$ cat config.mk
export PLATFORM = ihp-sg13g2
export DESIGN_NAME = regfile_en
export DESIGN_NICKNAME = d
export VERILOG_FILES = /design/src/rtl/regfile_en.sv
export SDC_FILE = /design/constraint.sdc
export NUM_CORES = 1
export LEC_CHECK = 0
export BUFFER_PORTS_ARGS = -buffer_cell sg13g2_buf_2
export CAP_MARGIN = 20
export CORE_AREA = 18 18 252 255
export CTS_CLUSTER_DIAMETER = 80
export DETAILED_ROUTE_END_ITERATION = 8
export DIE_AREA = 0 0 270 273
export PLACE_DENSITY = 0.59
export SLEW_MARGIN = 20
export SYNTH_ARGS = -nofsm -noshare
export SYNTH_HDL_FRONTEND = slang
export SYNTH_SLANG_ARGS = --single-unit
$ cat constraint.sdc
create_clock -name clk -period 1.2 [get_ports clk]
set_clock_uncertainty 0.15 [all_clocks]
set_input_delay 0.12 -clock clk [delete_from_list [all_inputs] [get_ports clk]]
set_output_delay 0.12 -clock clk [all_outputs]
set_load 0.01 [all_outputs]
$ cat src/rtl/regfile_en.sv
// DEPTH x WIDTH register file: one lane-masked write port, two registered read
// ports, and a per-word valid bit with bulk clear.
module regfile_en #(
    parameter int WIDTH  = 16,
    parameter int DEPTH  = 8,
    parameter int LANE_W = 8,
    parameter int AW     = 3,
    parameter int BYPASS = 1,
    localparam int LANES = WIDTH / LANE_W
) (
    input  logic             clk,
    input  logic             rst,
    input  logic             wr_en,
    input  logic [AW-1:0]    wr_addr,
    input  logic [WIDTH-1:0] wr_data,
    input  logic [LANES-1:0] wr_mask,
    input  logic             clr,
    input  logic             rd_en_a,
    input  logic [AW-1:0]    rd_addr_a,
    output logic [WIDTH-1:0] rd_data_a,
    output logic             rd_valid_a,
    input  logic             rd_en_b,
    input  logic [AW-1:0]    rd_addr_b,
    output logic [WIDTH-1:0] rd_data_b,
    output logic             rd_valid_b
);

    localparam logic [AW:0] DEPTH_W = (AW+1)'(DEPTH);

    logic [WIDTH-1:0] mem [DEPTH];
    logic [DEPTH-1:0] valid;
    logic [WIDTH-1:0] lane_bits;
    logic [WIDTH-1:0] wr_word;
    logic             wr_ok;

    always_comb begin
        lane_bits = '0;
        for (int i = 0; i < LANES; i++) begin
            lane_bits[i*LANE_W +: LANE_W] = {LANE_W{wr_mask[i]}};
        end
    end

    // Addresses at or above DEPTH are dropped, never aliased onto a real word.
    assign wr_ok   = wr_en && ({1'b0, wr_addr} < DEPTH_W);
    assign wr_word = (mem[wr_addr] & ~lane_bits) | (wr_data & lane_bits);

    always_ff @(posedge clk) begin
        if (rst) begin
            for (int i = 0; i < DEPTH; i++) begin
                mem[i] <= '0;
            end
        end else if (wr_ok) begin
            mem[wr_addr] <= wr_word;
        end
    end

    // Later assignment wins: a write in the clear cycle leaves its word valid.
    always_ff @(posedge clk) begin
        if (rst) begin
            valid <= '0;
        end else begin
            if (clr) begin
                valid <= '0;
            end
            if (wr_ok) begin
                valid[wr_addr] <= 1'b1;
            end
        end
    end

    logic [1:0]       rd_en_p;
    logic [AW-1:0]    rd_addr_p  [2];
    logic [WIDTH-1:0] rd_data_q  [2];
    logic [1:0]       rd_valid_q;

    assign rd_en_p      = {rd_en_b, rd_en_a};
    assign rd_addr_p[0] = rd_addr_a;
    assign rd_addr_p[1] = rd_addr_b;
    assign rd_data_a    = rd_data_q[0];
    assign rd_data_b    = rd_data_q[1];
    assign rd_valid_a   = rd_valid_q[0];
    assign rd_valid_b   = rd_valid_q[1];

    for (genvar p = 0; p < 2; p++) begin : g_rd
        logic             in_range;
        logic             hit;
        logic [WIDTH-1:0] next_data;
        logic             next_valid;

        // With BYPASS the port sees the post-edge state; otherwise the pre-edge state.
        always_comb begin
            in_range   = {1'b0, rd_addr_p[p]} < DEPTH_W;
            hit        = wr_ok && (wr_addr == rd_addr_p[p]);
            next_data  = '0;
            next_valid = 1'b0;
            if (in_range) begin
                if ((BYPASS != 0) && hit) begin
                    next_data  = wr_word;
                    next_valid = 1'b1;
                end else begin
                    next_data  = mem[rd_addr_p[p]];
                    next_valid = valid[rd_addr_p[p]] && !((BYPASS != 0) && clr);
                end
            end
        end

        always_ff @(posedge clk) begin
            if (rst) begin
                rd_data_q[p]  <= '0;
                rd_valid_q[p] <= 1'b0;
            end else if (rd_en_p[p]) begin
                rd_data_q[p]  <= next_data;
                rd_valid_q[p] <= next_valid;
            end
        end
    end

endmodule

$ cat ihp-sg13g2_excerpts/config.mk
# Excerpt of ihp-sg13g2/config.mk
# The design's config.mk overrides what is set with ?=.
export DONT_USE_CELLS += \
sg13g2_lgcp_1 \
sg13g2_sighold \
sg13g2_slgcp_1 \
sg13g2_dfrbp_2
export IO_PLACER_V ?= Metal2
export IO_PLACER_H ?= Metal3
export CORE_MARGIN ?= 17.5
export PLACE_DENSITY ?= 0.65
export MIN_ROUTING_LAYER    ?= Metal2
export MAX_ROUTING_LAYER    ?= Metal5
$ cat ihp-sg13g2_excerpts/tech.lef
# Excerpt of ihp-sg13g2/lef/sg13g2_tech.lef
LAYER Metal2
  TYPE ROUTING ;
  DIRECTION VERTICAL ;
  PITCH 0.48 ;
  WIDTH 0.20 ;
END Metal2
LAYER Metal3
  TYPE ROUTING ;
  DIRECTION HORIZONTAL ;
  PITCH 0.42 ;
  WIDTH 0.20 ;
END Metal3
LAYER Metal4
  TYPE ROUTING ;
  DIRECTION VERTICAL ;
  PITCH 0.48 ;
  WIDTH 0.20 ;
END Metal4
LAYER Metal5
  TYPE ROUTING ;
  DIRECTION HORIZONTAL ;
  PITCH 0.42 ;
  WIDTH 0.20 ;
END Metal5
# Excerpt of ihp-sg13g2/lef/sg13g2_stdcell.lef
SITE CoreSite
  CLASS CORE ;
  SIZE 0.48 BY 3.78 ;
END CoreSite
$ cat ihp-sg13g2_excerpts/setRC.tcl
# Excerpt of ihp-sg13g2/setRC.tcl
# Resistance in kohm and capacitance in pF, per um of wire. Final timing uses extracted values instead.
set_layer_rc -layer Metal2 -resistance 2.53519E-03 -capacitance 1.69121E-04
set_layer_rc -layer Metal3 -resistance 1.54329E-03 -capacitance 1.82832E-04
set_layer_rc -layer Metal4 -resistance 6.31424E-04 -capacitance 1.66454E-04
set_layer_rc -layer Metal5 -resistance 6.84051E-04 -capacitance 8.57431E-05
set_wire_rc -signal -resistance 2.07259E-03 -capacitance 1.73072E-04
set_wire_rc -clock -resistance 2.48603E-03 -capacitance 1.44812E-04
$ cat ihp-sg13g2_excerpts/cells.lib
/* Parts of the Liberty data used for synthesis and timing (excerpt, values as in the source).
   Cells: for some kinds of gate, the type with the most total area after synthesis (run 1). It also
   covers part of the worst setup path after synthesis (run 1). Delay tables are given for some arcs
   of that path, cut to the rows and columns near its slews and loads. Where several tables fit an
   arc's edges, the slowest sets its delay; tables that set no delay on this path are left out. The
   other tables are samples, cut to their first index points. Other cells, attributes and tables are
   omitted. */
/* ihp-sg13g2/lib/sg13g2_stdcell_typ_1p20V_25C.lib */
library (sg13g2_stdcell_typ_1p20V_25C) {
  delay_model : table_lookup;
  capacitive_load_unit (1,pf);
  leakage_power_unit : "1pW";
  time_unit : "1ns";
  voltage_unit : "1V";
  input_threshold_pct_fall : 50;
  input_threshold_pct_rise : 50;
  nom_temperature : 25;
  nom_voltage : 1.2;
  output_threshold_pct_fall : 50;
  output_threshold_pct_rise : 50;
  slew_lower_threshold_pct_fall : 20;
  slew_lower_threshold_pct_rise : 20;
  slew_upper_threshold_pct_fall : 80;
  slew_upper_threshold_pct_rise : 80;
  operating_conditions (sg13g2_stdcell_typ_1p20V_25C) {
    process : 1;
    temperature : 25;
    voltage : 1.2;
  }
  power_lut_template (POWER_7x7ds1) {
    variable_1 : input_transition_time;
    variable_2 : total_output_net_capacitance;
  }
  lu_table_template (TIMING_DELAY_7x7ds1) {
    variable_1 : input_net_transition;
    variable_2 : total_output_net_capacitance;
  }
  power_lut_template (passive_POWER_7x1ds1) {
    variable_1 : input_transition_time;
  }
  cell (sg13g2_a221oi_1) {
    area : 14.5152;
    pin (Y) {
      direction : "output";
      function : "!((A1*A2)+(B1*B2)+C1)";
      timing () {
        related_pin : "B1";
        timing_sense : negative_unate;
        timing_type : combinational;
        when : "(A1 * !A2 * B2 * !C1)";
        cell_rise (TIMING_DELAY_7x7ds1) {
          index_1 ("0.0186, 0.0966, 0.174");
          index_2 ("0.001, 0.0234");
          values ( \
            "0.0954356, 0.296232", \
            "0.122105, 0.32595", \
            "0.141586, 0.351917" \
          );
        }
      }
    }
    pin (A1) {
      direction : "input";
      capacitance : 0.00296655;
    }
    pin (A2) {
      direction : "input";
      capacitance : 0.00300247;
    }
    pin (B1) {
      direction : "input";
      capacitance : 0.00292453;
    }
    pin (B2) {
      direction : "input";
      capacitance : 0.00302059;
    }
    pin (C1) {
      direction : "input";
      capacitance : 0.0028559;
    }
  }
  cell (sg13g2_a22oi_1) {
    area : 10.8486;
    cell_leakage_power : 138.865;
    pin (Y) {
      direction : "output";
      function : "!((A1*A2)+(B1*B2))";
    }
    pin (A1) {
      direction : "input";
      capacitance : 0.00310361;
    }
    pin (A2) {
      direction : "input";
      capacitance : 0.00309569;
    }
    pin (B1) {
      direction : "input";
      capacitance : 0.00303787;
    }
    pin (B2) {
      direction : "input";
      capacitance : 0.00301539;
    }
  }
  cell (sg13g2_buf_16) {
    area : 45.36;
    pin (X) {
      direction : "output";
      function : "A";
      timing () {
        related_pin : "A";
        timing_sense : positive_unate;
        timing_type : combinational;
        cell_rise (TIMING_DELAY_7x7ds1) {
          index_1 ("0.0186, 0.0966, 0.174");
          index_2 ("0.001, 0.3744");
          values ( \
            "0.0559696, 0.129942", \
            "0.09361, 0.168776", \
            "0.118026, 0.195208" \
          );
        }
      }
    }
    pin (A) {
      direction : "input";
      capacitance : 0.0170499;
    }
  }
  cell (sg13g2_buf_8) {
    area : 23.5872;
    pin (X) {
      direction : "output";
      function : "A";
      timing () {
        related_pin : "A";
        timing_sense : positive_unate;
        timing_type : combinational;
        cell_rise (TIMING_DELAY_7x7ds1) {
          index_1 ("0.0186, 0.0966, 0.174");
          index_2 ("0.001, 0.1872, 0.312");
          values ( \
            "0.0558704, 0.128711, 0.172578", \
            "0.0936785, 0.167695, 0.211413", \
            "0.118276, 0.194256, 0.23788" \
          );
        }
      }
    }
    pin (A) {
      direction : "input";
      capacitance : 0.00856578;
    }
  }
  cell (sg13g2_dfrbpq_1) {
    area : 48.9888;
    cell_leakage_power : 510.516;
    pin (Q) {
      direction : "output";
      function : "IQ";
    }
    pin (CLK) {
      direction : "input";
      capacitance : 0.00276968;
      internal_power () {
        rise_power (passive_POWER_7x1ds1) {
          index_1 ("0.0186, 0.0966, 0.174");
          values ( \
            "0.0110468, 0.0106605, 0.0106869" \
          );
        }
      }
    }
    pin (D) {
      direction : "input";
      capacitance : 0.00141962;
    }
    pin (RESET_B) {
      direction : "input";
      capacitance : 0.00508666;
    }
    ff (IQ,IQN) {
      clear : "RESET_B'";
      clocked_on : "CLK";
      next_state : "D";
    }
  }
  cell (sg13g2_mux2_1) {
    area : 18.144;
    pin (X) {
      direction : "output";
      function : "(!S*A0)+(S*A1)";
      timing () {
        related_pin : "S";
        timing_sense : negative_unate;
        timing_type : combinational;
        when : "(A0 * !A1)";
        cell_fall (TIMING_DELAY_7x7ds1) {
          index_1 ("0.0186, 0.0966, 0.174");
          index_2 ("0.001, 0.0234");
          values ( \
            "0.138607, 0.204684", \
            "0.171992, 0.237997", \
            "0.193266, 0.259153" \
          );
        }
      }
    }
    pin (A0) {
      direction : "input";
      capacitance : 0.00278055;
    }
    pin (A1) {
      direction : "input";
      capacitance : 0.00288461;
    }
    pin (S) {
      direction : "input";
      capacitance : 0.00505031;
    }
  }
  cell (sg13g2_mux4_1) {
    area : 38.1024;
    cell_leakage_power : 464.975;
    pin (X) {
      direction : "output";
      function : "(A0*(!S0*!S1))+(A1*(S0*!S1))+(A2*(!S0*S1))+(A3*(S0*S1))";
      internal_power () {
        related_pin : "S1";
        rise_power (POWER_7x7ds1) {
          index_1 ("0.0186, 0.0966");
          index_2 ("0.001, 0.0234, 0.039");
          values ( \
            "0.00743647, 0.00773567, 0.00778137", \
            "0.00772987, 0.00809227, 0.00811607" \
          );
        }
      }
    }
    pin (A0) {
      direction : "input";
      capacitance : 0.0027824;
    }
    pin (A1) {
      direction : "input";
      capacitance : 0.00275974;
    }
    pin (A2) {
      direction : "input";
      capacitance : 0.00278105;
    }
    pin (A3) {
      direction : "input";
      capacitance : 0.00284281;
    }
    pin (S0) {
      direction : "input";
      capacitance : 0.00824878;
    }
    pin (S1) {
      direction : "input";
      capacitance : 0.00501805;
    }
  }
  cell (sg13g2_nand2_1) {
    area : 7.2576;
    cell_leakage_power : 81.2456;
    pin (Y) {
      direction : "output";
      function : "!(A*B)";
    }
    pin (A) {
      direction : "input";
      capacitance : 0.00288593;
    }
    pin (B) {
      direction : "input";
      capacitance : 0.00297812;
    }
  }
  cell (sg13g2_o21ai_1) {
    area : 9.072;
    cell_leakage_power : 126.64;
    pin (Y) {
      direction : "output";
      function : "!((A1+A2)*B1)";
      timing () {
        related_pin : "B1";
        timing_sense : negative_unate;
        timing_type : combinational;
        when : "(!A1 * A2)";
        cell_fall (TIMING_DELAY_7x7ds1) {
          index_1 ("0.0186, 0.0966, 0.174");
          index_2 ("0.001, 0.0234, 0.039");
          values ( \
            "0.0305325, 0.125421, 0.189685", \
            "0.0513187, 0.164905, 0.230136", \
            "0.0623565, 0.198658, 0.268314" \
          );
        }
      }
    }
    pin (A1) {
      direction : "input";
      capacitance : 0.00337155;
    }
    pin (A2) {
      direction : "input";
      capacitance : 0.0033406;
    }
    pin (B1) {
      direction : "input";
      capacitance : 0.00320963;
    }
  }
}
== After elaboration in Yosys (flattened, before gate mapping) ==
Memory sizes are Yosys's and may differ from the RTL's.
Cells that the tools add are included.
Widths: inputs -> output; s select.
Cells by class
  add/sub/neg operators: 0
  multiply operators: 0
  div/mod/pow operators: 0
  magnitude comparators: 4
  eq/ne operators: 2
  shift-type cells: 0
  multiplexer cells: 29
  bitwise gates (word level): 7
  reduce and logical (&&, ||, !) cells: 7
Operator list (number)
  $mux 16: 5
  $and 16x16->16: 2
  $mux 8: 3
  $mux 1: 17
  $not 16->16: 1
  $or 16x16->16: 1
  $reduce_or 16->1: 1
  $lt 3x4->1 const B: 3
  $or 8x8->8: 1
  $bmux 1 s3: 2
  $eq 3x3->1: 2
  $logic_and 1x1->1: 5
  $demux 1 s3: 1
  $ge 3x1->1 const B: 1
  $mux 3: 1
  $or 1x1->1: 2
  $logic_not 1->1: 1
Storage, ports and cells
  flip-flop bits (word level): 10
  latch bits: 0
  RAM bits: 160
  memory bits (read-only): 0
  input port bits: 33
  output and inout bits: 34
  word-level logic and storage cells: 54
  memories kept: 2
Memories
  mem: words 8, width 16, rd ports 3, clocked after memory_dff 0, write ports 8, line 30  | logic [WIDTH-1:0] mem [DEPTH];
  rd_data_q: words 2, width 16, rd ports 2, clocked after memory_dff 0, write ports 2, line 73  | logic [WIDTH-1:0] rd_data_q [2];

== Longest topological paths before layout ==
Gate-level depths: netlist (run 1).
  depth in word-level cells: 6
  mapped depth: 9

== Least setup slack after synthesis (run 1) ==
OpenSTA, ideal clock, no wires.
  path type: input port to flip-flop
  start point: input wr_addr[1]
  end point: memory rd_data_q[0][11]
  arrival time: 945 ps
  data required time: 928 ps
  slack: -17 ps
  cell stages on the path: 9
  buffers on the path: 4
  path through: buf_16 -> buf_16 -> buf_16 -> mux2_1 -> a221oi_1 -> o21ai_1 -> o21ai_1 -> buf_8 -> o21ai_1
RTL lines
  start, declared: line 14  | input logic [AW-1:0] wr_addr,
  end, declared: line 73

== Use of the excerpt's cells after synthesis (run 1) ==
Instances and area
  dfrbpq_1: number 170, area of all instances 8328.1 um^2
  mux4_1: number 52, area of all instances 1981.3 um^2
  o21ai_1: number 194, area of all instances 1760.0 um^2
  mux2_1: number 84, area of all instances 1524.1 um^2
  nand2_1: number 191, area of all instances 1386.2 um^2
  a22oi_1: number 48, area of all instances 520.7 um^2
  a221oi_1: number 23, area of all instances 333.8 um^2
  buf_16: number 7, area of all instances 317.5 um^2
  buf_8: number 5, area of all instances 117.9 um^2
  other types (22): number 258, area of all instances 2640.0 um^2
  all cells: number 1032, area of all instances 18909.7 um^2

== Worst setup path after synthesis (run 1), arc by arc ==
OpenSTA, ideal clock, no wires.
Launch
  path type: input port to flip-flop
  arrival at the input port: 0.1200 ns
Arc by arc
  buf_16: timing arc A to X, edges rise to rise, slew at the input 0.0000 ns, output load 0.0473 pF, cell delay 0.0561 ns
  buf_16: timing arc A to X, edges rise to rise, slew at the input 0.0249 ns, output load 0.0657 pF, cell delay 0.0718 ns
  buf_16: timing arc A to X, edges rise to rise, slew at the input 0.0304 ns, output load 0.0374 pF, cell delay 0.0689 ns
  mux2_1: timing arc S to X, edges rise to fall, slew at the input 0.0238 ns, output load 0.0029 pF, cell delay 0.1465 ns
  a221oi_1: timing arc B1 to Y, edges fall to rise, slew at the input 0.0356 ns, output load 0.0033 pF, cell delay 0.1219 ns
  o21ai_1: timing arc B1 to Y, edges rise to fall, slew at the input 0.1114 ns, output load 0.0032 pF, cell delay 0.0648 ns
  o21ai_1: timing arc A2 to Y, edges fall to rise, slew at the input 0.0477 ns, output load 0.0087 pF, cell delay 0.1246 ns
  buf_8: timing arc A to X, edges rise to rise, slew at the input 0.1241 ns, output load 0.0348 pF, cell delay 0.1160 ns
  o21ai_1: timing arc A1 to Y, edges rise to fall, slew at the input 0.0353 ns, output load 0.0014 pF, cell delay 0.0539 ns
End of the path
  arrival time: 0.9446 ns
  data required time: 0.9280 ns
  slack: -0.0166 ns

==> results of run 1 <==
==> cell families after synthesis <==
kind of cell / count (synthesis) / share of synthesized area
buf+inv: 103 / 0.0732
xor+xnor: 6 / 0.00461
mux: 136 / 0.185
compound gates: 303 / 0.160
other cells: 1 / 0.000384
flops: 170 / 0.440
simple gates: 313 / 0.136
==> Yosys cell counts (5+ instances only) <==
cell type / count / share of area
o21ai_1: 194 / 0.093
nand2_1: 191 / 0.073
dfrbpq_1: 170 / 0.44
mux2_1: 84 / 0.081
mux4_1: 52 / 0.10
a22oi_1: 48 / 0.028
nand2b_1: 38 / 0.018
buf_2: 34 / 0.016
buf_4: 32 / 0.025
a21oi_1: 24 / 0.012
a221oi_1: 23 / 0.018
buf_1: 20 / 0.0077
nand3_1: 18 / 0.0086
and2_1: 17 / 0.0082
nor2b_1: 15 / 0.0072
a21oi_2: 9 / 0.0069
buf_16: 7 / 0.017
nor2_1: 7 / 0.0027
and3_1: 6 / 0.0040
xnor2_1: 6 / 0.0046
a21o_1: 5 / 0.0034
buf_8: 5 / 0.0062
nor2_2: 5 / 0.0029
==> placed cells by master, fill, tap and decap left out, types with 48 or more instances in the layout <==
| cell type | instances |
|---|---|
| buf_8 | 74 |
| buf_1 | 160 |
| tiehi | 170 |
| buf_4 | 61 |
| a22oi_1 | 48 |
| mux2_1 | 84 |
| nand2_1 | 191 |
| dfrbpq_1 | 153 |
| o21ai_1 | 194 |
| mux4_1 | 52 |
| buf_2 | 127 |
==> layout make-up <==
cell class,count,area (um2),area share
clock buffers,49,1500,0.0602
clock inverters,10,54.4,0.00218
inverters,5,30.8,0.00124
multi-input cells,758,9240,0.370
flip-flops and latches,170,8360,0.335
tie cells,170,1230,0.0494
repair buffers,409,4550,0.182
==> per-layer routing <==
| metal | vias up | GRT usage |
|---|---|---|
| Metal1 | 4822 | - |
| Metal2 | 4705 | 0.217 |
| Metal3 | 325 | 0.165 |
| Metal4 | 4 | 0.00289 |
| Metal5 | - | 0 |
==> power by group through the flow <==
stage	sequential, mW	combinational [mW]	clock [mW]
finish	7.90	1.62	6.01
global placement	7.96	1.53	0
global route	7.90	1.72	6.29
CTS	7.89	1.58	6.01
floorplan	7.95	0.909	0
detailed placement	7.96	1.53	0
==> critical path, delay by kind of cell (launching register included) <==
family | cells | cell delay [ps]
multiplexers | 1 | 120
buffers and inverters | 1 | 160
flip-flops | 1 | 180
AO/OA/AOI/OAI | 4 | 520
==> state kept, by name, summed over array words and instances (netlist names) <==
name        flops
mem           128
rd_data_q      32
rd_valid_a      1
rd_valid_b      1
valid           8
==> through the flow <==
stage	cell area (um2)	TNS, ps
2_1_floorplan	20100	-177
3_3_place_gp	22900	-37930
3_5_place_dp	22900	-39830
4_1_cts	24800	-306
5_1_grt	25000	-4090
6_report	25000	-530
==> what timing repair did <==
| action | in CTS | in global routing |
|---|---|---|
| hold endpoints to repair | 62 | 0 |
| gates resized for setup | 3 | 35 |
| hold buffers | 18 | 0 |
| pin swaps | 11 | 80 |
| setup buffers | 2 | 21 |
| setup endpoints to repair | 25 | 125 |
==> path summary, 6_finish.rpt <==
path,from,cells past startpoint,to
worst max-delay path,mem[5][15],6,mem[0][15]
worst min-delay path,wr_data[7],5,rd_data_q[1][7]
worst max register to register,mem[5][15],6,mem[0][15]
worst min register to register,rd_data_q[0][2],2,rd_data_q[0][2]
==> results.py, run 1 <==
metrics = {
    "run_status": {
        "status": "finished, violations left",
        "violations": "fanout limit, setup timing",
    },
    "setup_path": {
        "required_ps": 1300,
        "r2r_slack_ps": -60,
        "cp.arrival_ps": 1360,
        "cp_max_fo": 8,
        "startpoint_type": "flop",
        "slowest_stage": "dfrbpq_1",
        "critical_path_class": "reg2reg",
        "crit_chain": "mux2_1 -> a221oi_1 -> o21ai_1 -> o21ai_1 -> buf_4 -> o21ai_1",
        "critPathMaxStageDelay_ps": 180,
        "end_kind": "flop",
        "path_common_cell": "o21ai_1",
    },
    "grt": {
        "grt_pass1_wl_mm": 77.5,
        "grt_max_degree": 17,
        "track_usage": 0.0949,
        "gr-total-overflow": 0,
        "antenna_found_initial": 0,
        "first_global_vias": 10006,
    },
    "floorplanning": {
        "core_mm2": 0.0548,
        "num_rows": 62,
        "die_h_um": 273,
        "dieArea_mm2": 0.0737,
        "n_tap_cell": 0,
        "die_w_um": 270,
        "io_pins": 67,
        "start_util": 0.345,
    },
    "routing": {
        "dr_total_vias": 9856,
        "wl_metal4_mm": 2.22,
        "first_pass_iters": 5,
        "dr.max_layer_used": "Metal5",
        "drtIter0Drc": 617,
        "vias_per_cell": 6.27,
        "wl_metal2_mm": 25.7,
        "wl_metal3_mm": 25.8,
        "wl_per_cell_um": 34.3,
        "wl_mm": 53.8,
        "drtAntennaViolNets": 0,
        "drcViolationCount": 0,
    },
    "timing": {
        "slew_headroom": 0.879,
        "post-route-min-period_ps": 1260,
        "worst_slack_ps": -55.3,
        "drv_fanout": 1,
        "fin_crit_sh": 1.05,
        "worst_pin_slew_ps": 303,
        "fin_hold_ws_ps": 40.2,
        "max_freq_mhz": 797,
        "setup_viol": 17,
        "rsz0062_at_grt": "true",
        "hold_viol_final": 0,
        "drv_slew": 0,
    },
    "clock_network": {
        "clk_latency_ps": 380,
        "clock_path_buffers": 3,
        "cts_root_buf": "buf_8",
        "cts_made_buffers": 49,
        "clk_pin_slew_worst_paths_ps": 30,
        "cts_tree": "done",
        "htree_levels": 5,
        "cts_num_sinks": 170,
    },
    "placed_design": {
        "preCtsSetupSlack_ps": -327,
        "hpwl_mm": 41.4,
        "gp_congestion": 0.521,
        "placed_cells": 1475,
        "numPortBuffers": 66,
    },
    "power": {
        "clockPowerShare": 0.387,
        "power.internal_mw": 12.6,
        "p_total_mw": 15.5,
        "peakVddDrop_uv": 33300,
        "leakage_nw": 2030,
        "sw_frac_of_total": 0.188,
        "p_seq_frac": 0.509,
        "power.switching_mw": 2.91,
        "p_per_area_mw_per_mm2": 622,
        "p_comb_frac": 0.104,
    },
    "yosys": {
        "syn_inst": 1032,
        "synthFlopType": "dfrbpq_1",
        "syn-cell-area_mm2": 0.0189,
        "yosys_warnings": 1,
        "syn_area_per_cell_um2": 18.3,
        "ys_ff_latch": 170,
        "synth.distinct_cells": 31,
        "ys_seq_area_frac": 0.440,
    },
    "finish": {
        "final_cells": 1571,
        "fill_cells": 3235,
        "area_delta_synth_final_pct": 32.0,
        "n_antenna_cell": 0,
        "drive_gt1_frac": 0.210,
        "postLayoutCoreUtil": 0.456,
        "final_nets": 1596,
    },
    "run": {
        "cap_violations": 0,
    },
    "min_path": {
        "hp-class": "in2reg",
    },
}
(Power assumes the default switching activity.)
==> run 2, diff against run 1 <==
--- a/config.mk
+++ b/config.mk
@@ -16,3 +16,4 @@
 export SYNTH_ARGS = -nofsm -noshare
 export SYNTH_HDL_FRONTEND = slang
 export SYNTH_SLANG_ARGS = --single-unit
+export TNS_END_PERCENT = 20
==> run 2 against run 1 <==
Net effect:
- the run still ends with fanout limit, setup timing unresolved
- non-clock buffer count decreased by 21
- critical path depth unchanged
- combinational power about the same
- routed wire length about the same
- sequential share of layout area increased by 0.24 points
- critical path type unchanged
- largest power group unchanged
==> results.py, run 2 (same netlist as run 1, synthesis figures left out) <==
metrics = {
    "timing": {
        "hold_viol_final": 0,
        "drv_slew": 0,
        "fin_hold_ws_ps": 42.5,
        "worst_slack_ps": -150,
        "worst_pin_slew_ps": 233,
        "setup_viol": 32,
        "rsz0062_at_grt": "true",
        "slew_headroom": 0.907,
        "post-route-min-period_ps": 1350,
        "fin_crit_sh": 1.12,
        "drv_fanout": 1,
        "max_freq_mhz": 741,
    },
    "routing": {
        "first_pass_iters": 5,
        "drtIter0Drc": 664,
        "wl_metal2_mm": 26.1,
        "drcViolationCount": 0,
        "vias_per_cell": 6.28,
        "dr_total_vias": 9737,
        "wl_metal3_mm": 25.5,
        "wl_per_cell_um": 34.7,
        "wl_metal4_mm": 2.11,
        "wl_mm": 53.8,
        "drtAntennaViolNets": 0,
    },
    "clock_network": {
        "htree_levels": 5,
        "cts_num_sinks": 170,
        "cts_made_buffers": 49,
        "clock_path_buffers": 3,
        "cts_root_buf": "buf_8",
        "clk_latency_ps": 380,
        "clk_pin_slew_worst_paths_ps": 30,
        "cts_tree": "done",
    },
    "power": {
        "leakage_nw": 2030,
        "peakVddDrop_uv": 16400,
        "p_per_area_mw_per_mm2": 625,
    },
    "placed_design": {
        "preCtsSetupSlack_ps": -407,
        "numPortBuffers": 66,
        "hpwl_mm": 41.6,
        "gp_congestion": 0.502,
    },
    "finish": {
        "final_nets": 1575,
        "largest_reg_flops": 128,
        "max_flop_register": "mem",
        "layout_commonest_cell": "o21ai_1",
        "fill_cells": 3292,
        "area_delta_synth_final_pct": 31.1,
        "most-common-layout-cells": "194 x o21ai_1, 191 x nand2_1, 170 x tiehi, 157 x buf_1, 154 x dfrbpq_1",
        "n_antenna_cell": 0,
        "drive_gt1_frac": 0.195,
        "seqCellArea_mm2": 0.00836,
        "reg.largest.list": "mem (128), rd_data_q (32), valid (8)",
        "multi_input_area_mm2": 0.00920,
    },
    "run": {
        "cap_violations": 0,
    },
    "setup_path": {
        "required_ps": 1300,
        "r2r_slack_ps": -150,
        "startpoint": "mem[0][11]",
        "cp_max_fo": 8,
        "critical_path_class": "reg2reg",
        "end_kind": "flop",
        "ff2ff_path_depth": 6,
        "critPathMaxStageDelay_ps": 220,
        "cp.arrival_ps": 1450,
        "startpoint_type": "flop",
        "slowest_stage": "a221oi_1",
        "crit_chain": "mux2_1 -> a221oi_1 -> o21ai_1 -> o21ai_1 -> buf_8 -> o21ai_1",
        "r2r_start": "mem[0][11]",
        "r2r-end": "mem[1][11]",
        "path_common_cell": "o21ai_1",
        "setup.worst_path.end": "mem[1][11]",
    },
    "grt": {
        "grt_max_degree": 17,
        "antenna_found_initial": 0,
        "gr-total-overflow": 0,
        "track_usage": 0.0954,
        "grt_pass1_wl_mm": 77.6,
        "first_global_vias": 9900,
    },
    "floorplanning": {
        "start_util": 0.345,
        "num_rows": 62,
        "io_pins": 67,
        "die_h_um": 273,
        "core_mm2": 0.0548,
        "dieArea_mm2": 0.0737,
        "die_w_um": 270,
        "n_tap_cell": 0,
    },
    "run_status": {
        "status": "finished, violations left",
        "violations": "fanout limit, setup timing",
    },
    "min_path": {
        "hp-class": "in2reg",
    },
}
run 2: cell types whose count changed in the layout (fill, tap and decap cells not counted), moves of 2 or more:
cell,before,now
a21oi_1,15,23
a21oi_2,18,10
buf_1,160,157
buf_2,127,113
buf_4,61,48
buf_8,74,85
dlygate4sd2_1,2,0
run 2: metal layers:
layer,track usage,share of wire,vias to the layer above
Metal3,0.163,0.47,333
Metal5,0,0.0021,-
Metal2,0.223,0.48,4596
Metal4,0.00100,0.039,10
Metal1,-,-,4798
run 2: metrics by stage:
| step | instance area [um2] | instances | total power [mW] | util | setup TNS [ps] |
|---|---|---|---|---|---|
| after global placement | 22900 | 1472 | 9.50 | 0.418 | -41080 |
| after global routing | 24800 | 1550 | 15.9 | 0.452 | -5610 |
| after CTS | 24700 | 1548 | 15.5 | 0.452 | -1730 |
| after floorplan | 20100 | 1201 | 8.86 | - | -175 |
| final | 24800 | 1550 | 15.5 | 0.452 | -2280 |
| after detailed placement | 22900 | 1472 | 9.51 | 0.418 | -43040 |
run 2: repair_timing:
action,in CTS,in global routing
gates resized for setup,2,17
pin swaps,19,54
hold endpoints to repair,62,0
hold buffers,17,0
setup endpoints to repair,34,112
setup buffers,0,2
run 2: final cells by class:
| type | instances | share of cell area |
|---|---|---|
| clock buffers | 49 | 0.0607 |
| clock inverters | 10 | 0.00220 |
| inverters | 5 | 0.00124 |
| multi-input cells | 758 | 0.371 |
| flip-flops and latches | 170 | 0.337 |
| tie cells | 170 | 0.0498 |
| repair buffers | 388 | 0.178 |
run 2: worst min path at each step:
| stage | startpoint | to | slack [ps] | cells after the start |
|---|---|---|---|---|
| after floorplan | rd_en_a | rd_valid_a | 80 | 2 |
| after global placement | rd_data_q[0][4] | rd_data_q[0][4] | 130 | 2 |
| after detailed placement | rd_data_q[1][14] | rd_data_q[1][14] | 130 | 2 |
| after CTS | wr_data[6] | rd_data_q[1][6] | 20 | 5 |
| after global routing | wr_data[6] | rd_data_q[1][6] | 30 | 5 |
| final | wr_data[6] | rd_data_q[1][6] | 40 | 5 |
run 2: power by group:
part | switching, mW | internal [mW]
Combinational | 0.833 | 0.791
Clock | 1.98 | 3.98
Sequential | 0.0577 | 7.84
Total | 2.87 | 12.6
run 2: worst max-delay path: cells and delay by family (launching register included):
family	cells	cell delay (ps)
muxes	1	160
DFF	1	180
buffers and inverters	1	140
AOI/OAI and AO/OA	4	590
==> run 3, diff against run 2 <==
--- a/config.mk
+++ b/config.mk
@@ -7,11 +7,11 @@
 export LEC_CHECK = 0
 export BUFFER_PORTS_ARGS = -buffer_cell sg13g2_buf_2
 export CAP_MARGIN = 20
-export CORE_AREA = 18 18 252 255
+export CORE_AREA = 18 18 197 200
 export CTS_CLUSTER_DIAMETER = 80
 export DETAILED_ROUTE_END_ITERATION = 8
-export DIE_AREA = 0 0 270 273
-export PLACE_DENSITY = 0.59
+export DIE_AREA = 0 0 215 218
+export PLACE_DENSITY = 0.86
 export SLEW_MARGIN = 20
 export SYNTH_ARGS = -nofsm -noshare
 export SYNTH_HDL_FRONTEND = slang
==> constraint.sdc (replaced) <==
create_clock -name clk -period 1.4 [get_ports clk]
set_clock_uncertainty 0.15 [all_clocks]
set_input_delay 0.14 -clock clk [delete_from_list [all_inputs] [get_ports clk]]
set_output_delay 0.14 -clock clk [all_outputs]
set_load 0.01 [all_outputs]
==> run 3 against run 2 <==
Net effect:
- the run ends with fanout limit unresolved
- die area is 36% lower
- power is 15% lower
- global-route usage is 5.2 points higher
- hold slack worse by 10 ps
- clock power is 14% lower
- critical path depth stayed put
==> results.py, run 3 (same netlist as run 1, synthesis figures left out) <==
metrics = {
    "clock_network": {
        "htree_levels": 5,
        "cts_num_sinks": 170,
        "clock_path_buffers": 3,
        "clk_latency_ps": 380,
        "cts_tree": "done",
        "clk_pin_slew_worst_paths_ps": 30,
        "cts_made_buffers": 49,
        "cts_root_buf": "buf_8",
    },
    "floorplanning": {
        "n_tap_cell": 0,
        "die_w_um": 215,
        "dieArea_mm2": 0.0469,
        "die_h_um": 218,
        "io_pins": 67,
        "core_mm2": 0.0317,
        "num_rows": 47,
        "start_util": 0.596,
    },
    "grt": {
        "antenna_found_initial": 0,
        "track_usage": 0.147,
        "gr-total-overflow": 0,
        "first_global_vias": 9965,
        "grt_pass1_wl_mm": 77.0,
        "grt_max_degree": 17,
    },
    "routing": {
        "first_pass_iters": 5,
        "drtAntennaViolNets": 0,
        "drtIter0Drc": 1165,
        "drcViolationCount": 0,
        "dr_total_vias": 10276,
        "wl_mm": 52.4,
        "vias_per_cell": 7.01,
        "wl_per_cell_um": 35.8,
    },
    "timing": {
        "worst_pin_slew_ps": 277,
        "max_freq_mhz": 744,
        "setup_viol": 0,
        "slew_headroom": 0.890,
        "hold_viol_final": 0,
        "post-route-min-period_ps": 1340,
        "worst_slack_ps": 55.2,
        "fin_setup_tns_ps": 0,
        "fin_crit_sh": 0.961,
        "fin_hold_ws_ps": 32.3,
        "drv_slew": 0,
        "rsz0062_at_grt": "false",
        "drv_fanout": 1,
    },
    "finish": {
        "fill_cells": 1234,
        "fin_area_mm2": 0.0238,
        "final_nets": 1490,
        "largest_reg_flops": 128,
        "n_antenna_cell": 0,
        "most-common-layout-cells": "194 x o21ai_1, 191 x nand2_1, 170 x tiehi, 168 x dfrbpq_1, 114 x buf_2",
        "reg.largest.list": "mem (128), rd_data_q (32), valid (8)",
        "area_delta_synth_final_pct": 25.6,
        "drive_gt1_frac": 0.180,
        "max_flop_register": "mem",
        "layout_commonest_cell": "o21ai_1",
    },
    "power": {
        "peakVddDrop_uv": 10300,
        "sw_frac_of_total": 0.185,
        "power.switching_mw": 2.44,
        "p_total_mw": 13.2,
        "power.internal_mw": 10.7,
        "clockPowerShare": 0.388,
        "p_per_area_mw_per_mm2": 555,
        "leakage_nw": 703,
        "p_seq_frac": 0.515,
        "p_comb_frac": 0.098,
    },
    "placed_design": {
        "gp_congestion": 0.545,
        "place_area_mm2": 0.0220,
        "preCtsSetupSlack_ps": -303,
        "hpwl_mm": 37.9,
        "numPortBuffers": 66,
    },
    "setup_path": {
        "cp.arrival_ps": 1440,
        "end_kind": "flop",
        "cp_max_fo": 8,
        "required_ps": 1490,
        "critical_path_class": "reg2reg",
        "startpoint_type": "flop",
    },
    "run_status": {
        "violations": "fanout limit",
        "status": "finished, violations left",
    },
    "min_path": {
        "hp-class": "in2reg",
    },
    "run": {
        "cap_violations": 0,
    },
}
run 3: metrics by stage:
| step | std cells | utilization |
|---|---|---|
| 2_1_floorplan | 1201 | - |
| 3_3_place_gp | 1391 | 0.693 |
| 3_5_place_dp | 1392 | 0.693 |
| 4_1_cts | 1463 | 0.748 |
| 5_1_grt | 1465 | 0.749 |
| 6_report | 1465 | 0.749 |
run 3: final timing paths:
path                                 startpoint         endpoint  slack (ps)  cells after the start
worst max-delay path                 mem[3][12]       mem[2][12]          60                      6
worst min-delay path                wr_data[10]       mem[3][10]          30                      5
worst max register to register       mem[3][12]       mem[2][12]          60                      6
worst min register to register  rd_data_q[1][4]  rd_data_q[1][4]         130                      2
run 3: timing repair:
action                                  CTS  global route
endpoints found under the setup margin    0            19
hold buffers                             12             0
endpoints found under the hold margin    32             0
setup buffers                             0             2
resized for setup                         0             3
run 3: critical path: stages (launching register included):
cell and delay [ps]:
dfrbpq_1 220, and2_1 100, a221oi_1 200, o21ai_1 130, o21ai_1 150, buf_4 160
o21ai_1 100
run 3: final cells by class:
| class | count | area (um2) | area share |
|---|---|---|---|
| Clock buffer | 49 | 1500 | 0.0633 |
| Multi-Input combinational cell | 758 | 9190 | 0.387 |
| Inverter | 5 | 30.8 | 0.00130 |
| Tie cell | 170 | 1230 | 0.0519 |
| Clock inverter | 10 | 54.4 | 0.00229 |
| Sequential cell | 170 | 8330 | 0.351 |
| Timing Repair Buffer | 303 | 3410 | 0.143 |
run 3: power groups by stage:
stage               Combinational (mW)  Sequential, mW  Clock (mW)
global placement                  1.17            6.83           0
detailed placement                1.20            6.83           0
finish                            1.28            6.78        5.11
global route                      1.35            6.79        5.32
CTS                               1.24            6.78        5.09
floorplan                        0.779            6.81           0
run 3: metal layers:
| layer | global-route usage | wire (um) | up-vias |
|---|---|---|---|
| Metal3 | 0.218 | 21800 | 855 |
| Metal5 | 0.00204 | 269 | - |
| Metal1 | - | - | 4627 |
| Metal2 | 0.358 | 23800 | 4775 |
| Metal4 | 0.0246 | 6570 | 19 |
